### src/rtl/ts_sync_lock.sv
// MPEG-2 TS sync acquisition/tracking for one channel: HUNT -> VERIFY -> LOCK with flywheel.
// Optional transport_error_indicator pulse (tei_err) when TS_SYNC_TEI_EN is defined.
module ts_sync_lock #(
  parameter int         PKT_LEN   = 188,
  parameter logic [7:0] SYNC_BYTE = 8'h47,
  parameter int         LOCK_CNT  = 4,
  parameter int         LOSS_CNT  = 3
) (
  input  logic       clk,
  input  logic       rst,
  input  logic [7:0] byte_in,
  input  logic       byte_valid,
  output logic [7:0] byte_out,
  output logic       out_valid,
  output logic       sop,
  output logic       eop,
  output logic       locked,
`ifdef TS_SYNC_TEI_EN
  output logic       tei_err,
`endif
  output logic       sync_err
);

  typedef enum logic [1:0] {HUNT = 2'd0, VERIFY = 2'd1, LOCK = 2'd2} state_t;

  typedef struct packed {
    logic [7:0] data;
    logic       vld;
    logic       sop;
    logic       eop;
    logic       locked;
    logic       serr;
  } resp_t;

  localparam logic [7:0] POS_LAST = 8'(PKT_LEN - 1);
  localparam logic [3:0] LOCK_N   = 4'(LOCK_CNT);
  localparam logic [3:0] LOSS_N   = 4'(LOSS_CNT);

  state_t     state, state_nxt;
  logic [7:0] pos, pos_nxt, pos_inc;
  logic [3:0] hits, hits_nxt, miss, miss_nxt;
  logic       is_sync, at_sync, lock_hit, loss_hit;
  resp_t      resp, resp_nxt;

  assign is_sync  = (byte_in == SYNC_BYTE);
  assign at_sync  = (pos == 8'd0);
  assign pos_inc  = (pos == POS_LAST) ? 8'd0 : pos + 8'd1;
  assign lock_hit = (hits + 4'd1 == LOCK_N);
  assign loss_hit = (miss + 4'd1 == LOSS_N);

  always_ff @(posedge clk or negedge rst) begin
    if (!rst) begin
      state <= HUNT;
      pos   <= '0;
      hits  <= '0;
      miss  <= '0;
    end else begin
      state <= state_nxt;
      pos   <= pos_nxt;
      hits  <= hits_nxt;
      miss  <= miss_nxt;
    end
  end

  always_comb begin
    state_nxt = state;
    pos_nxt   = pos;
    hits_nxt  = hits;
    miss_nxt  = miss;
    if (byte_valid) begin
      case (state)
        HUNT: if (is_sync) begin
          state_nxt = VERIFY;
          pos_nxt   = 8'd1;
          hits_nxt  = 4'd1;
        end
        VERIFY: begin
          if (!at_sync) pos_nxt = pos_inc;
          else if (is_sync) begin
            hits_nxt = hits + 4'd1;
            pos_nxt  = 8'd1;
            if (lock_hit) begin
              state_nxt = LOCK;
              miss_nxt  = '0;
            end
          end else begin
            // the bad byte is consumed here, not re-tried as a new sync candidate
            state_nxt = HUNT;
            hits_nxt  = '0;
            pos_nxt   = '0;
          end
        end
        LOCK: begin
          if (!at_sync) pos_nxt = pos_inc;
          else if (is_sync) begin
            miss_nxt = '0;
            pos_nxt  = 8'd1;
          end else if (loss_hit) begin
            state_nxt = HUNT;
            pos_nxt   = '0;
            hits_nxt  = '0;
            miss_nxt  = '0;
          end else begin
            miss_nxt = miss + 4'd1;
            pos_nxt  = 8'd1;
          end
        end
        default: begin
          state_nxt = HUNT;
          pos_nxt   = '0;
          hits_nxt  = '0;
          miss_nxt  = '0;
        end
      endcase
    end
  end

  logic fwd, serr;

  always_comb begin
    fwd  = 1'b0;
    serr = 1'b0;
    if (byte_valid) begin
      if (state == LOCK) begin
        serr = at_sync && !is_sync;
        fwd  = !(serr && loss_hit);
      end else if (state == VERIFY) begin
        fwd = at_sync && is_sync && lock_hit;
      end
    end
    resp_nxt        = resp;
    resp_nxt.vld    = fwd;
    resp_nxt.sop    = fwd && at_sync;
    resp_nxt.eop    = fwd && (pos == POS_LAST);
    resp_nxt.locked = (state_nxt == LOCK);
    resp_nxt.serr   = serr;
    if (byte_valid) resp_nxt.data = byte_in;
  end

  always_ff @(posedge clk or negedge rst) begin
    if (!rst) resp <= '0;
    else      resp <= resp_nxt;
  end

  assign byte_out  = resp.data;
  assign out_valid = resp.vld;
  assign sop       = resp.sop;
  assign eop       = resp.eop;
  assign locked    = resp.locked;
  assign sync_err  = resp.serr;

`ifdef TS_SYNC_TEI_EN
  logic tei_lat;

  // pos 1 always follows the sop that cleared the latch, so latch wins on priority
  always_ff @(posedge clk or negedge rst) begin
    if (!rst) begin
      tei_lat <= 1'b0;
      tei_err <= 1'b0;
    end else begin
      if (byte_valid && state == LOCK && pos == 8'd1) tei_lat <= byte_in[7];
      else if (fwd && at_sync)                         tei_lat <= 1'b0;
      tei_err <= fwd && (pos == POS_LAST) && tei_lat;
    end
  end
`endif

endmodule

### config.mk
export PLATFORM = ihp-sg13g2
export DESIGN_NAME = ts_sync_lock
export DESIGN_NICKNAME = d
export VERILOG_FILES = /design/src/rtl/ts_sync_lock.sv
export SDC_FILE = /design/constraint.sdc
export NUM_CORES = 1
export LEC_CHECK = 0
export ABC_AREA = 1
export BUFFER_PORTS_ARGS = -buffer_cell sg13g2_buf_2
export CAP_MARGIN = 20
export CORE_MARGIN = 25
export CORE_UTILIZATION = 35
export DETAILED_ROUTE_END_ITERATION = 10
export GPL_TIMING_DRIVEN = 0
export PLACE_DENSITY = 0.54
export SLEW_MARGIN = 20
export SYNTH_ARGS = -nofsm -noshare
export SYNTH_HDL_FRONTEND = slang
export SYNTH_SLANG_ARGS = --single-unit
### constraint.sdc
create_clock -name clk -period 1.1 [get_ports clk]
set_clock_uncertainty 0.05 [all_clocks]
set_input_delay 0.055 -clock clk [delete_from_list [all_inputs] [get_ports clk]]
set_output_delay 0.055 -clock clk [all_outputs]
set_load 0.03 [all_outputs]
# == Word level (Yosys, flattened, before mapping) ==
# Cells that the tools add are included.
# classes
shifts,0
reduce_logical,13
mux,36
n_eq_ne,14
add_sub_neg,3
order_cmp,0
div_mod_pow,0
bitwise_logic,1
n_mul,0
# op_table
cell,count
$mux W4,12
$mux W8,4
$pmux W4 S3,2
$pmux W8 S3,1
$mux W2,8
$ne A2 B2 Y1 const B,7
$reduce_and A6 Y1,2
$add A4 B1 Y4 const B,2
$add A8 B1 Y8 const B,1
$eq A8 B7 Y1 const B,1
$eq A8 B8 Y1 const B,1
$logic_not A8 Y1,1
$mux W1,8
$logic_and A1 B1 Y1,6
$pmux W2 S3,1
$eq A2 B2 Y1 const B,2
$eq A4 B2 Y1 const B,1
$eq A4 B3 Y1 const B,1
$eq A2 B1 Y1 const B,1
$logic_not A1 Y1,2
$logic_not A2 Y1,1
$reduce_and A2 Y1,1
$not A1 Y1,1
# word_totals
elab_cells,77
register_bits,31
memories,0
ram_bits,0
latch_bits,0
output_inout_bits,13
mem_bits_ro,0
input_bits,11

# == Longest topological paths before layout ==
# Gate-level depths: netlist of run 1.
# logic_depth
word_depth,8
ltp_mapped,10
mapped_depth_nobuf,10

# == Worst setup path before layout of run 1 ==
# Ideal clock, no wire load.
# synth_timing
kind,flip-flop to flip-flop
startpoint,register pos[3]
endpoint,register miss[1]
t_required_ns,0.929
path_stages_with_launch,9
period_less_slack_ns,1.035
setup_time_ns,0.121
slack_ns,0.065
n_path_buf,0
arrival_time_ns,0.865
cell_sequence,dfrbpq_1 > nor2_2 > nand2_2 > nor2_2 > nand2_2 > o21ai_1 > nand2_2 > nand2_1 > nand2_1
# synth_between
elab_chain_len,3
elab_cells_between_ends,4
cone_classes,eq/ne: 2; reduce/logical: 2
# synth_lines
element,line_no,text
"start, declared",40,"logic [7:0] pos, pos_nxt, pos_inc;"
"start signal, assigned",59,pos <= pos_nxt;
$logic_not A8 Y1 *,46,assign at_sync = (pos == 8'd0);
$ne A2 B2 Y1 (no source line),n/a,
$reduce_and A6 Y1 (no source line) *,n/a,
"end signal, assigned",61,miss <= miss_nxt;
"end, declared",41,"logic [3:0] hits, hits_nxt, miss, miss_nxt;"
# Mark *: on every way between the ends. The rest lies on a longest branch, timed or not.
# A chain may end at the register's enable or synchronous reset.

# == Worst setup path after layout of run 1 ==
# layout_timing
startpoint,register pos[3]
endpoint,register hits[0]
# layout_between
elab_chain_len,3
elab_cells_between_ends,4
cone_classes,eq/ne: 2; reduce/logical: 2
# layout_lines
element,line_no,text
$logic_not A8 Y1 *,46,
$ne A2 B2 Y1 (no source line),n/a,
$reduce_and A6 Y1 (no source line) *,n/a,
"end signal, assigned",60,hits <= hits_nxt;
"end, declared",41,
# Marks and branches as above.

==> results.ini, run 1 <==
[run_status]
outcome=finished, final reports clean

[min_path]
holdCritPathClass=in2reg

[critical_path]
r2r_start=pos[3]$_DFFE_PN0P_
cp.required_ps=1160
arrival_ps=1160
path_max_fanout=8
r2r_slack_ps=2
critical_path_class=reg2reg
endpoint=hits[0]$_DFFE_PN0P_
crit_path_end_kind=register
crit_start=pos[3]$_DFFE_PN0P_
ff2ff_path_depth=9
r2r-end=hits[0]$_DFFE_PN0P_
start_kind=register

[sta]
setup_slack_ps=2.01
timing.final.crit_share_pct=99.8
drv_fanout=0
finalCriticalPeriod_ps=1100
slew_viol_final=0
fin_hold_ws_ps=31.3
hold_violations=0
slew_headroom_pct=90.5
clock.fmax_mhz=911
setup_violations=0
rsz0062_at_grt=true
worst_slew_pin_slew_ps=239

[die]
die_w_um=141
fp.coreArea_sq_mm=0.00789
start_util_pct=36.9
n_tap_cell=0
die_h_um=141
fp-row-count=23
ios=24
die-area_sq_mm=0.0199

[synthesis]
syn_area_sq_mm=0.00291
syn_inst=189
synth_flop_cell=dfrbpq_1
yosysSeqAreaShare_pct=52.2
synth.net_count=200
yosys_warnings=1
yosysUniqueCellTypes=22
synth_seq_cells=31
synth.avg_cell_area_sq_um=15.4

[clock_tree]
root_buffer=buf_4
clk_path_buf_depth=2
cts.sinks=31
numCtsBuffers=9
worstSkewPairLatency_ps=230
cts_tree=built
cts-htree-levels=3
clkTransAtPathRegs_ps=40

[global_routing]
grt_usage_pct=4.04
grt_pass1_vias=1420
grt_pass1_wl_um=8530
overflow=0
antenna_found_initial=0
grt_max_degree=9

[drt]
wirelength_um=5460
drtIter0Drc=120
wl_metal4_um=62
dr.pass1.iters=4
drcViolationCount=0
antenna_left=0
viasPerCell=5.53
wl_per_cell_um=21.5
num_vias=1404
wl_metal2_um=2850
wl_metal3_um=2550

[layout]
num_antenna_cells=0
utilization_pct=46.4
drive_gt1_share_pct=32.3
syn_to_final_growth_pct=25.8
nets=266

[power_and_ir_drop]
switching_share_pct=24.0
power_frac_clock_pct=19.5
peakVddDrop_uv=5880
switchingPower_w=0.000718
p_int_w=0.00227
p_per_area_mw_per_mm2=817
p_comb_share_pct=21.0
power.leakage_nw=282
seqPwrFrac_pct=59.6

[place]
numPortBuffers=23
dp_hpwl_um=3750
dp_slack_ps=-128
globalplace.congestion=0.531

[job]
drv_cap=0

-- area by class of cell --
| type | count | area (sq um) |
|---|---|---|
| inverter | 19 | 107 |
| multi-input combinational | 138 | 1360 |
| fill | 479 | 4230 |
| sequential | 31 | 1530 |
| clock buffer | 9 | 131 |
| timing repair buffer | 55 | 519 |
| buffer | 1 | 7.26 |
| clock inverter | 1 | 5.44 |
-- what timing repair did --
item,4_1_cts,5_1_grt
hold buffers,8,0
resized for setup,5,21
hold endpoints to repair,8,0
pin swaps,5,9
setup buffers,4,14
gates cloned,0,0
setup endpoints to repair,17,20
-- through the flow --
step	std cells	area [sq um]	total power (W)	TNS, ps
after global placement	212	3120	0.00229	-1110
final	254	3660	0.00299	0
after floorplan	189	2910	0.00215	0
after CTS	240	3480	0.00293	0
after global routing	254	3660	0.00314	-909
after detailed placement	218	3160	0.00229	-1020
-- kinds of logic after synthesis --
family | after synthesis | synth area share [%]
AO/OA/AOI/OAI | 21 | 6.61
XOR/XNOR | 6 | 2.99
buffers and inverters | 20 | 3.87
flip-flops | 31 | 52.2
multiplexers | 6 | 3.74
AND/OR/NAND/NOR | 105 | 30.6
-- registers in the layout, indices dropped and copies added (netlist names) --
register	count
byte_out	8
pos	8
hits	4
miss	4
state	2
eop	1
locked	1
out_valid	1
sop	1
sync_err	1
-- power groups by stage --
stage	logic (W)	clock network, W	registers [W]
CTS	0.000565	0.000592	0.00177
global placement	0.000510	0	0.00178
finish	0.000627	0.000582	0.00178
detailed placement	0.000513	0	0.00178
floorplan	0.000360	0	0.00179
global route	0.000709	0.000642	0.00179
-- placed cells by master (no fill, tap or decap), types with 2 or more instances in the layout --
cell type,count
nor2b_2,2
o21ai_1,8
a21oi_1,10
inv_2,2
nor3_2,2
dlygate4sd3_1,8
nand3_1,7
a21oi_2,2
nor2_2,13
nor2b_1,5
xor2_1,2
nand2_1,32
buf_2,26
buf_1,22
xnor2_1,4
inv_1,18
dfrbpq_2,8
mux2_1,6
nand2b_1,6
nand2_2,16
nor2_1,18
dfrbpq_1,23
buf_4,9
-- per-layer routing --
layer | share of wire (%) | up-vias | global-route usage (%)
Metal1 | - | 755 | -
Metal2 | 52 | 639 | 10.1
Metal3 | 47 | 10 | 6.52
Metal4 | 1.1 | 0 | 0
Metal5 | 0 | - | 0
-- worst min path at each step --
stage                          start                      end  depth (start not counted)
final                     byte_valid      out_valid$_DFF_PN0_                          3
after global routing      byte_valid  byte_out[0]$_DFFE_PN0P_                          2
after CTS                 byte_valid       state[0]$_DFF_PN0_                          3
after detailed placement  byte_in[7]  byte_out[7]$_DFFE_PN0P_                          3
after global placement    byte_in[3]  byte_out[3]$_DFFE_PN0P_                          3
after floorplan                  rst  byte_out[0]$_DFFE_PN0P_                          0
-- cells in the mapped netlist (2+ instances only) --
cell type / instances / area (sq um)
a21oi_1: 12 / 109
dfrbpq_1: 31 / 1520
inv_1: 18 / 98.0
mux2_1: 6 / 109
nand2_1: 39 / 283
nand2_2: 9 / 98.0
nand2b_1: 6 / 54.4
nand3_1: 7 / 63.5
nor2_1: 23 / 167
nor2_2: 8 / 87.1
nor2b_1: 5 / 45.4
nor2b_2: 2 / 25.4
nor3_1: 3 / 27.2
o21ai_1: 8 / 72.6
xnor2_1: 4 / 58.1
xor2_1: 2 / 29.0
-- critical path, cell delays in order, from the launching register on --
cell	delay (ps)
dfrbpq_2	200
nor2_2	60
nand2_2	60
nor2_2	110
nand3_1	120
nand2_2	70
nand2_2	120
buf_1	100
nand2_1	40
o21ai_1	40
No activity file was read; power rests on OpenSTA's default activity.
==> inputs of run 2 (changes only) <==
--- a/config.mk
+++ b/config.mk
@@ -6,13 +6,15 @@
 export NUM_CORES = 1
 export LEC_CHECK = 0
 export ABC_AREA = 1
+export ABC_CLOCK_PERIOD_IN_PS = 1100
 export BUFFER_PORTS_ARGS = -buffer_cell sg13g2_buf_2
 export CAP_MARGIN = 20
 export CORE_MARGIN = 25
-export CORE_UTILIZATION = 35
+export CORE_UTILIZATION = 55
 export DETAILED_ROUTE_END_ITERATION = 10
 export GPL_TIMING_DRIVEN = 0
-export PLACE_DENSITY = 0.54
+export PLACE_DENSITY = 0.79
+export SETUP_SLACK_MARGIN = 0.2
 export SLEW_MARGIN = 20
 export SYNTH_ARGS = -nofsm -noshare
 export SYNTH_HDL_FRONTEND = slang
==> run 2 against run 1 <==
Net effect: the run now ends with setup timing unresolved; worst hold slack got worse by 8.6 ps; total power increased by 8.3%; register-to-register slack about the same; non-clock buffer count increased by 21; critical endpoint is now locked$_DFF_PN0_; largest power group unchanged.
==> results.ini, run 2 (synthesis results as in run 1) <==
[job]
drv_cap=0  ; unchanged

[global_routing]
grt_pass1_vias=1481  ; +4.3%
grt_max_degree=9  ; unchanged
overflow=0  ; unchanged
grt_pass1_wl_um=9370  ; +9.9%
antenna_found_initial=0  ; unchanged
grt_usage_pct=5.46  ; +1.4 points

[clock_tree]
numCtsBuffers=9  ; unchanged
cts_tree=built
root_buffer=buf_4
cts-htree-levels=3  ; unchanged
clkTransAtPathRegs_ps=40  ; about the same
worstSkewPairLatency_ps=220  ; about the same
clk_path_buf_depth=2  ; unchanged
cts.sinks=31  ; unchanged

[drt]
viasPerCell=5.67  ; +2.5%
wirelength_um=6190  ; +13%
wl_metal3_um=2400  ; -6.1%
wl_metal2_um=3470  ; +22%
antenna_left=0  ; unchanged
wl_metal4_um=322  ; +420%
dr.pass1.iters=4  ; unchanged
drtIter0Drc=126  ; +5.0%
wl_per_cell_um=22.0  ; +2.4%
num_vias=1592  ; +13%
drcViolationCount=0  ; unchanged

[die]
die-area_sq_mm=0.0151  ; -24%
ios=24  ; unchanged
fp-row-count=18  ; -22%
die_w_um=123  ; -13%
n_tap_cell=0  ; unchanged
die_h_um=123  ; -13%
start_util_pct=59.4  ; +22 points
fp.coreArea_sq_mm=0.00490  ; -38%

[power_and_ir_drop]
power_w=0.00324  ; +8.3%
power.leakage_nw=91.6  ; -68%
p_per_area_mw_per_mm2=826  ; +1.2%
peakVddDrop_uv=12900  ; +120%

[critical_path]
cp_slowest_stage_delay_ps=210  ; about the same
cp.required_ps=1150  ; about the same
critPathSlowestCell=dfrbpq_2
path_delay_family=simple AND/OR/NAND/NOR gates
start_kind=register
critPathMostFrequentCell=nand2_2
crit_path_end_kind=register
path_cells=nor2_2 -> nand2_2 -> nor2_2 -> buf_2 -> nand3_1 -> nand2_2 -> buf_1 -> nand2_1 -> nand2_2 -> a21oi_1
path_max_fanout=5  ; -3
path_buf_inv=2  ; +1
arrival_ps=1150  ; about the same
critical_path_class=reg2reg

[sta]
slew_headroom_pct=90.1  ; -0.35 points
rsz0062_at_grt=true
worst_slew_pin_slew_ps=248  ; +8.90 ps
slew_viol_final=0  ; unchanged
setup_slack_ps=-4.10  ; -6.11 ps
hold_violations=0  ; unchanged
timing.final.crit_share_pct=100  ; +0.56 points
finalCriticalPeriod_ps=1100  ; +6.11 ps
setup_violations=1  ; +1
fin_hold_ws_ps=22.8  ; -8.57 ps
drv_fanout=0  ; unchanged
clock.fmax_mhz=906  ; -0.55%

[layout]
nets=287  ; +7.9%
final_cell_mix=buf_1 (41), buf_2 (33), nand2_1 (30)
utilization_pct=79.9  ; +34 points
layout_commonest_cell=buf_1
drive_gt1_share_pct=35.9  ; +3.7 points
syn_to_final_growth_pct=34.6
num_antenna_cells=0  ; unchanged

[place]
numPortBuffers=23  ; unchanged
globalplace.congestion=0.520  ; -2.1%
dp_hpwl_um=3780  ; +0.94%
dp_slack_ps=-99.0  ; +29.4 ps

[run_status]
violations=setup timing
outcome=finished, violations left

[min_path]
holdCritPathClass=in2reg

-- run 2: report_power, final --
part           switching, W  internal, W
combinational      0.000455     0.000357
sequential        0.0000720      0.00171
clock              0.000282     0.000363
-- run 2: metrics by stage --
step | std cells | setup TNS [ps] | cell area (sq um)
final | 281 | -4.10 | 3920
after global placement | 212 | -231 | 3130
after detailed placement | 218 | -474 | 3180
after global routing | 281 | -772 | 3920
after CTS | 271 | 0 | 3790
after floorplan | 189 | 0 | 2920
-- run 2: what timing repair did --
action | CTS | global route
cloned | 0 | 0
setup buffers | 30 | 9
endpoints found under the setup margin | 22 | 23
hold endpoints to repair | 7 | 1
hold buffers | 7 | 1
pin swaps | 16 | 14
resized for setup | 22 | 13
-- run 2: final cells by class --
class | instances | area (sq um)
buffer | 1 | 7.26
clock buffer | 15 | 174
clock inverter | 1 | 5.44
fill | 187 | 983
inverter | 19 | 107
multi-input combinational | 138 | 1390
sequential | 31 | 1540
timing repair buffer | 76 | 691
-- run 2: final timing paths --
| path | start | endpoint | slack (ps) | cells after the start |
|---|---|---|---|---|
| setup / recovery | pos[5]$_DFFE_PN0P_ | locked$_DFF_PN0_ | -4 | 10 |
| hold / removal | byte_valid | out_valid$_DFF_PN0_ | 20 | 3 |
| setup reg to reg | pos[5]$_DFFE_PN0P_ | locked$_DFF_PN0_ | -4 | 10 |
| hold reg to reg | byte_out[7]$_DFFE_PN0P_ | byte_out[7]$_DFFE_PN0P_ | 260 | 2 |
| max in group asynchronous | rst | eop$_DFF_PN0_ | 560 | 3 |
| min in group asynchronous | rst | sop$_DFF_PN0_ | 120 | 2 |
-- run 2: layer usage --
metal,vias up,GRT usage [%],part of all wire (%)
Metal4,0,0,5.2
Metal2,728,14.9,56
Metal3,62,7.79,39
Metal1,802,-,-
Metal5,-,0,0
-- run 2: worst reg2reg max path: cells and delay by family, from the launching register on --
family	cells	stage delay [ps]
DFF	1	210
AOI/OAI and AO/OA	1	70
and+or+nand+nor	7	480
buffers and inverters	2	190
==> inputs of run 3 (changes only) <==
--- a/config.mk
+++ b/config.mk
@@ -13,7 +13,7 @@
 export CORE_UTILIZATION = 55
 export DETAILED_ROUTE_END_ITERATION = 10
 export GPL_TIMING_DRIVEN = 0
-export PLACE_DENSITY = 0.79
+export PLACE_DENSITY = 0.86
 export SETUP_SLACK_MARGIN = 0.2
 export SLEW_MARGIN = 20
 export SYNTH_ARGS = -nofsm -noshare
==> run 3 against run 2 <==
Net effect: the run still ends with setup timing unresolved; clock power fell by 1%; combinational power barely moved; core utilization fell by 0.44 points; largest cell class unchanged; critical path depth did not move; die area did not move; sequential power barely moved; sequential cell count did not move; largest power group unchanged; total power barely moved.
==> results.ini, run 3 (synthesis results as in run 1) <==
[sta]
setup_slack_ps=-33.6  ; -29.5 ps
fin_tns_setup_ps=-210  ; -206 ps
clock.fmax_mhz=882  ; -2.6%
worst_slew_pin_slew_ps=241  ; -7.05 ps
slew_headroom_pct=90.4  ; +0.28 points
finalCriticalPeriod_ps=1130  ; +29.5 ps
timing.final.crit_share_pct=103  ; +2.7 points
rsz0062_at_grt=true
hold_violations=0  ; unchanged
drv_fanout=0  ; unchanged
slew_viol_final=0  ; unchanged
setup_violations=13  ; +12

[run_status]
violations=setup timing
outcome=finished, violations left

[die]
n_tap_cell=0  ; unchanged
fp.coreArea_sq_mm=0.00490  ; unchanged
fp-row-count=18  ; unchanged
ios=24  ; unchanged
die-area_sq_mm=0.0151  ; unchanged
die_h_um=123  ; unchanged
die_w_um=123  ; unchanged
start_util_pct=59.4  ; unchanged

[layout]
utilization_pct=79.5  ; -0.44 points
syn_to_final_growth_pct=33.9
fin_area_sq_mm=0.00389  ; -0.56%
layout_commonest_cell=buf_2
final_cell_mix=buf_2 (36), nand2_1 (29), buf_1 (27)
drive_gt1_share_pct=40.4  ; +4.5 points
final.fill_count=169  ; -9.6%
num_antenna_cells=0  ; unchanged
nets=278  ; -3.1%

[critical_path]
critical_path_class=reg2reg
cp.required_ps=1150  ; about the same
path_max_fanout=5  ; unchanged
crit_path_end_kind=register
start_kind=register
arrival_ps=1190  ; +40 ps

[place]
dp_slack_ps=-112  ; -12.6 ps
dp_hpwl_um=3740  ; -1.2%
numPortBuffers=23  ; unchanged
placed_area_sq_mm=0.00317  ; -0.23%
globalplace.congestion=0.500  ; -3.9%

[drt]
wl_metal2_um=3490  ; +0.46%
dr.pass1.iters=4  ; unchanged
wl_metal3_um=2230  ; -7.1%
antenna_left=0  ; unchanged
wl_metal4_um=412  ; +28%
wirelength_um=6130  ; -1.0%
wl_per_cell_um=22.5  ; +2.2%
drcViolationCount=0  ; unchanged
drtIter0Drc=118  ; -6.3%
viasPerCell=5.66  ; -0.13%
num_vias=1539  ; -3.3%

[clock_tree]
worstSkewPairLatency_ps=220  ; about the same
cts_tree=built
cts-htree-levels=3  ; unchanged
clkTransAtPathRegs_ps=40  ; about the same
cts.sinks=31  ; unchanged
root_buffer=buf_4
clk_path_buf_depth=2  ; unchanged
numCtsBuffers=9  ; unchanged

[global_routing]
grt_usage_pct=5.50  ; +0.039 points
overflow=0  ; unchanged
grt_pass1_wl_um=9410  ; +0.38%
grt_pass1_vias=1487  ; +0.41%
grt_max_degree=9  ; unchanged
antenna_found_initial=0  ; unchanged

[min_path]
holdCritPathClass=in2reg

[power_and_ir_drop]
peakVddDrop_uv=5210  ; -60%
power.leakage_nw=97.9  ; +6.9%
p_per_area_mw_per_mm2=831  ; +0.57%

[job]
drv_cap=0  ; unchanged

[run 3: worst paths after layout]
kind                                               from                      end  slack (ps)  cells after the start
worst max-delay path                 pos[5]$_DFFE_PN0P_         locked$_DFF_PN0_         -30                     10
min in group asynchronous                           rst      hits[0]$_DFFE_PN0P_         230                      2
max in group asynchronous                           rst      miss[2]$_DFFE_PN0P_         470                      3
worst min register to register  byte_out[4]$_DFFE_PN0P_  byte_out[4]$_DFFE_PN0P_         270                      2
worst max register to register       pos[5]$_DFFE_PN0P_         locked$_DFF_PN0_         -30                     10
worst min-delay path                         byte_valid      out_valid$_DFF_PN0_          40                      3
[run 3: area by class of cell]
type | count | area (sq um) | area share [%]
buffer | 1 | 7.26 | 0.186
clock buffer | 15 | 174 | 4.47
clock inverter | 1 | 5.44 | 0.140
inverter | 19 | 118 | 3.03
multi-input combinational | 138 | 1390 | 35.7
sequential | 31 | 1540 | 39.6
timing repair buffer | 67 | 657 | 16.9
[run 3: timing repair]
action | in CTS | in global routing
cloned | 0 | 0
pin swaps | 11 | 12
hold buffers | 9 | 0
setup buffers | 25 | 5
resized for setup | 32 | 16
endpoints found under the hold margin | 9 | 0
endpoints found under the setup margin | 22 | 23
[run 3: worst max-delay path, stage by stage (launching register included)]
cell      delay [ps]
dfrbpq_2         200
nor2_2            90
nand2_2           60
nor2_2            90
buf_2            100
nand3_1           90
nand2_2           70
buf_2            100
nand2_2           50
nand2_2           60
a21oi_2           60
[run 3: layer usage]
layer / vias up / track usage (%) / share of wire (%)
Metal5: - / 0 / 0
Metal3: 72 / 7.72 / 36
Metal1: 786 / - / -
Metal2: 681 / 15.1 / 57
Metal4: 0 / 0 / 6.7
[run 3: power breakdown]
group	total [W]	switching [W]	internal (W)
combinational	0.000815	0.000446	0.000369
sequential	0.00179	0.0000770	0.00171
clock	0.000637	0.000274	0.000362
[run 3: stage by stage]
stage / std cells / power, W / hold WS (ps)
2_1_floorplan: 189 / 0.00216 / 102
3_3_place_gp: 212 / 0.00228 / 186
3_5_place_dp: 217 / 0.00230 / 194
4_1_cts: 267 / 0.00311 / 20.3
5_1_grt: 272 / 0.00338 / 31.8
6_report: 272 / 0.00324 / 37.6
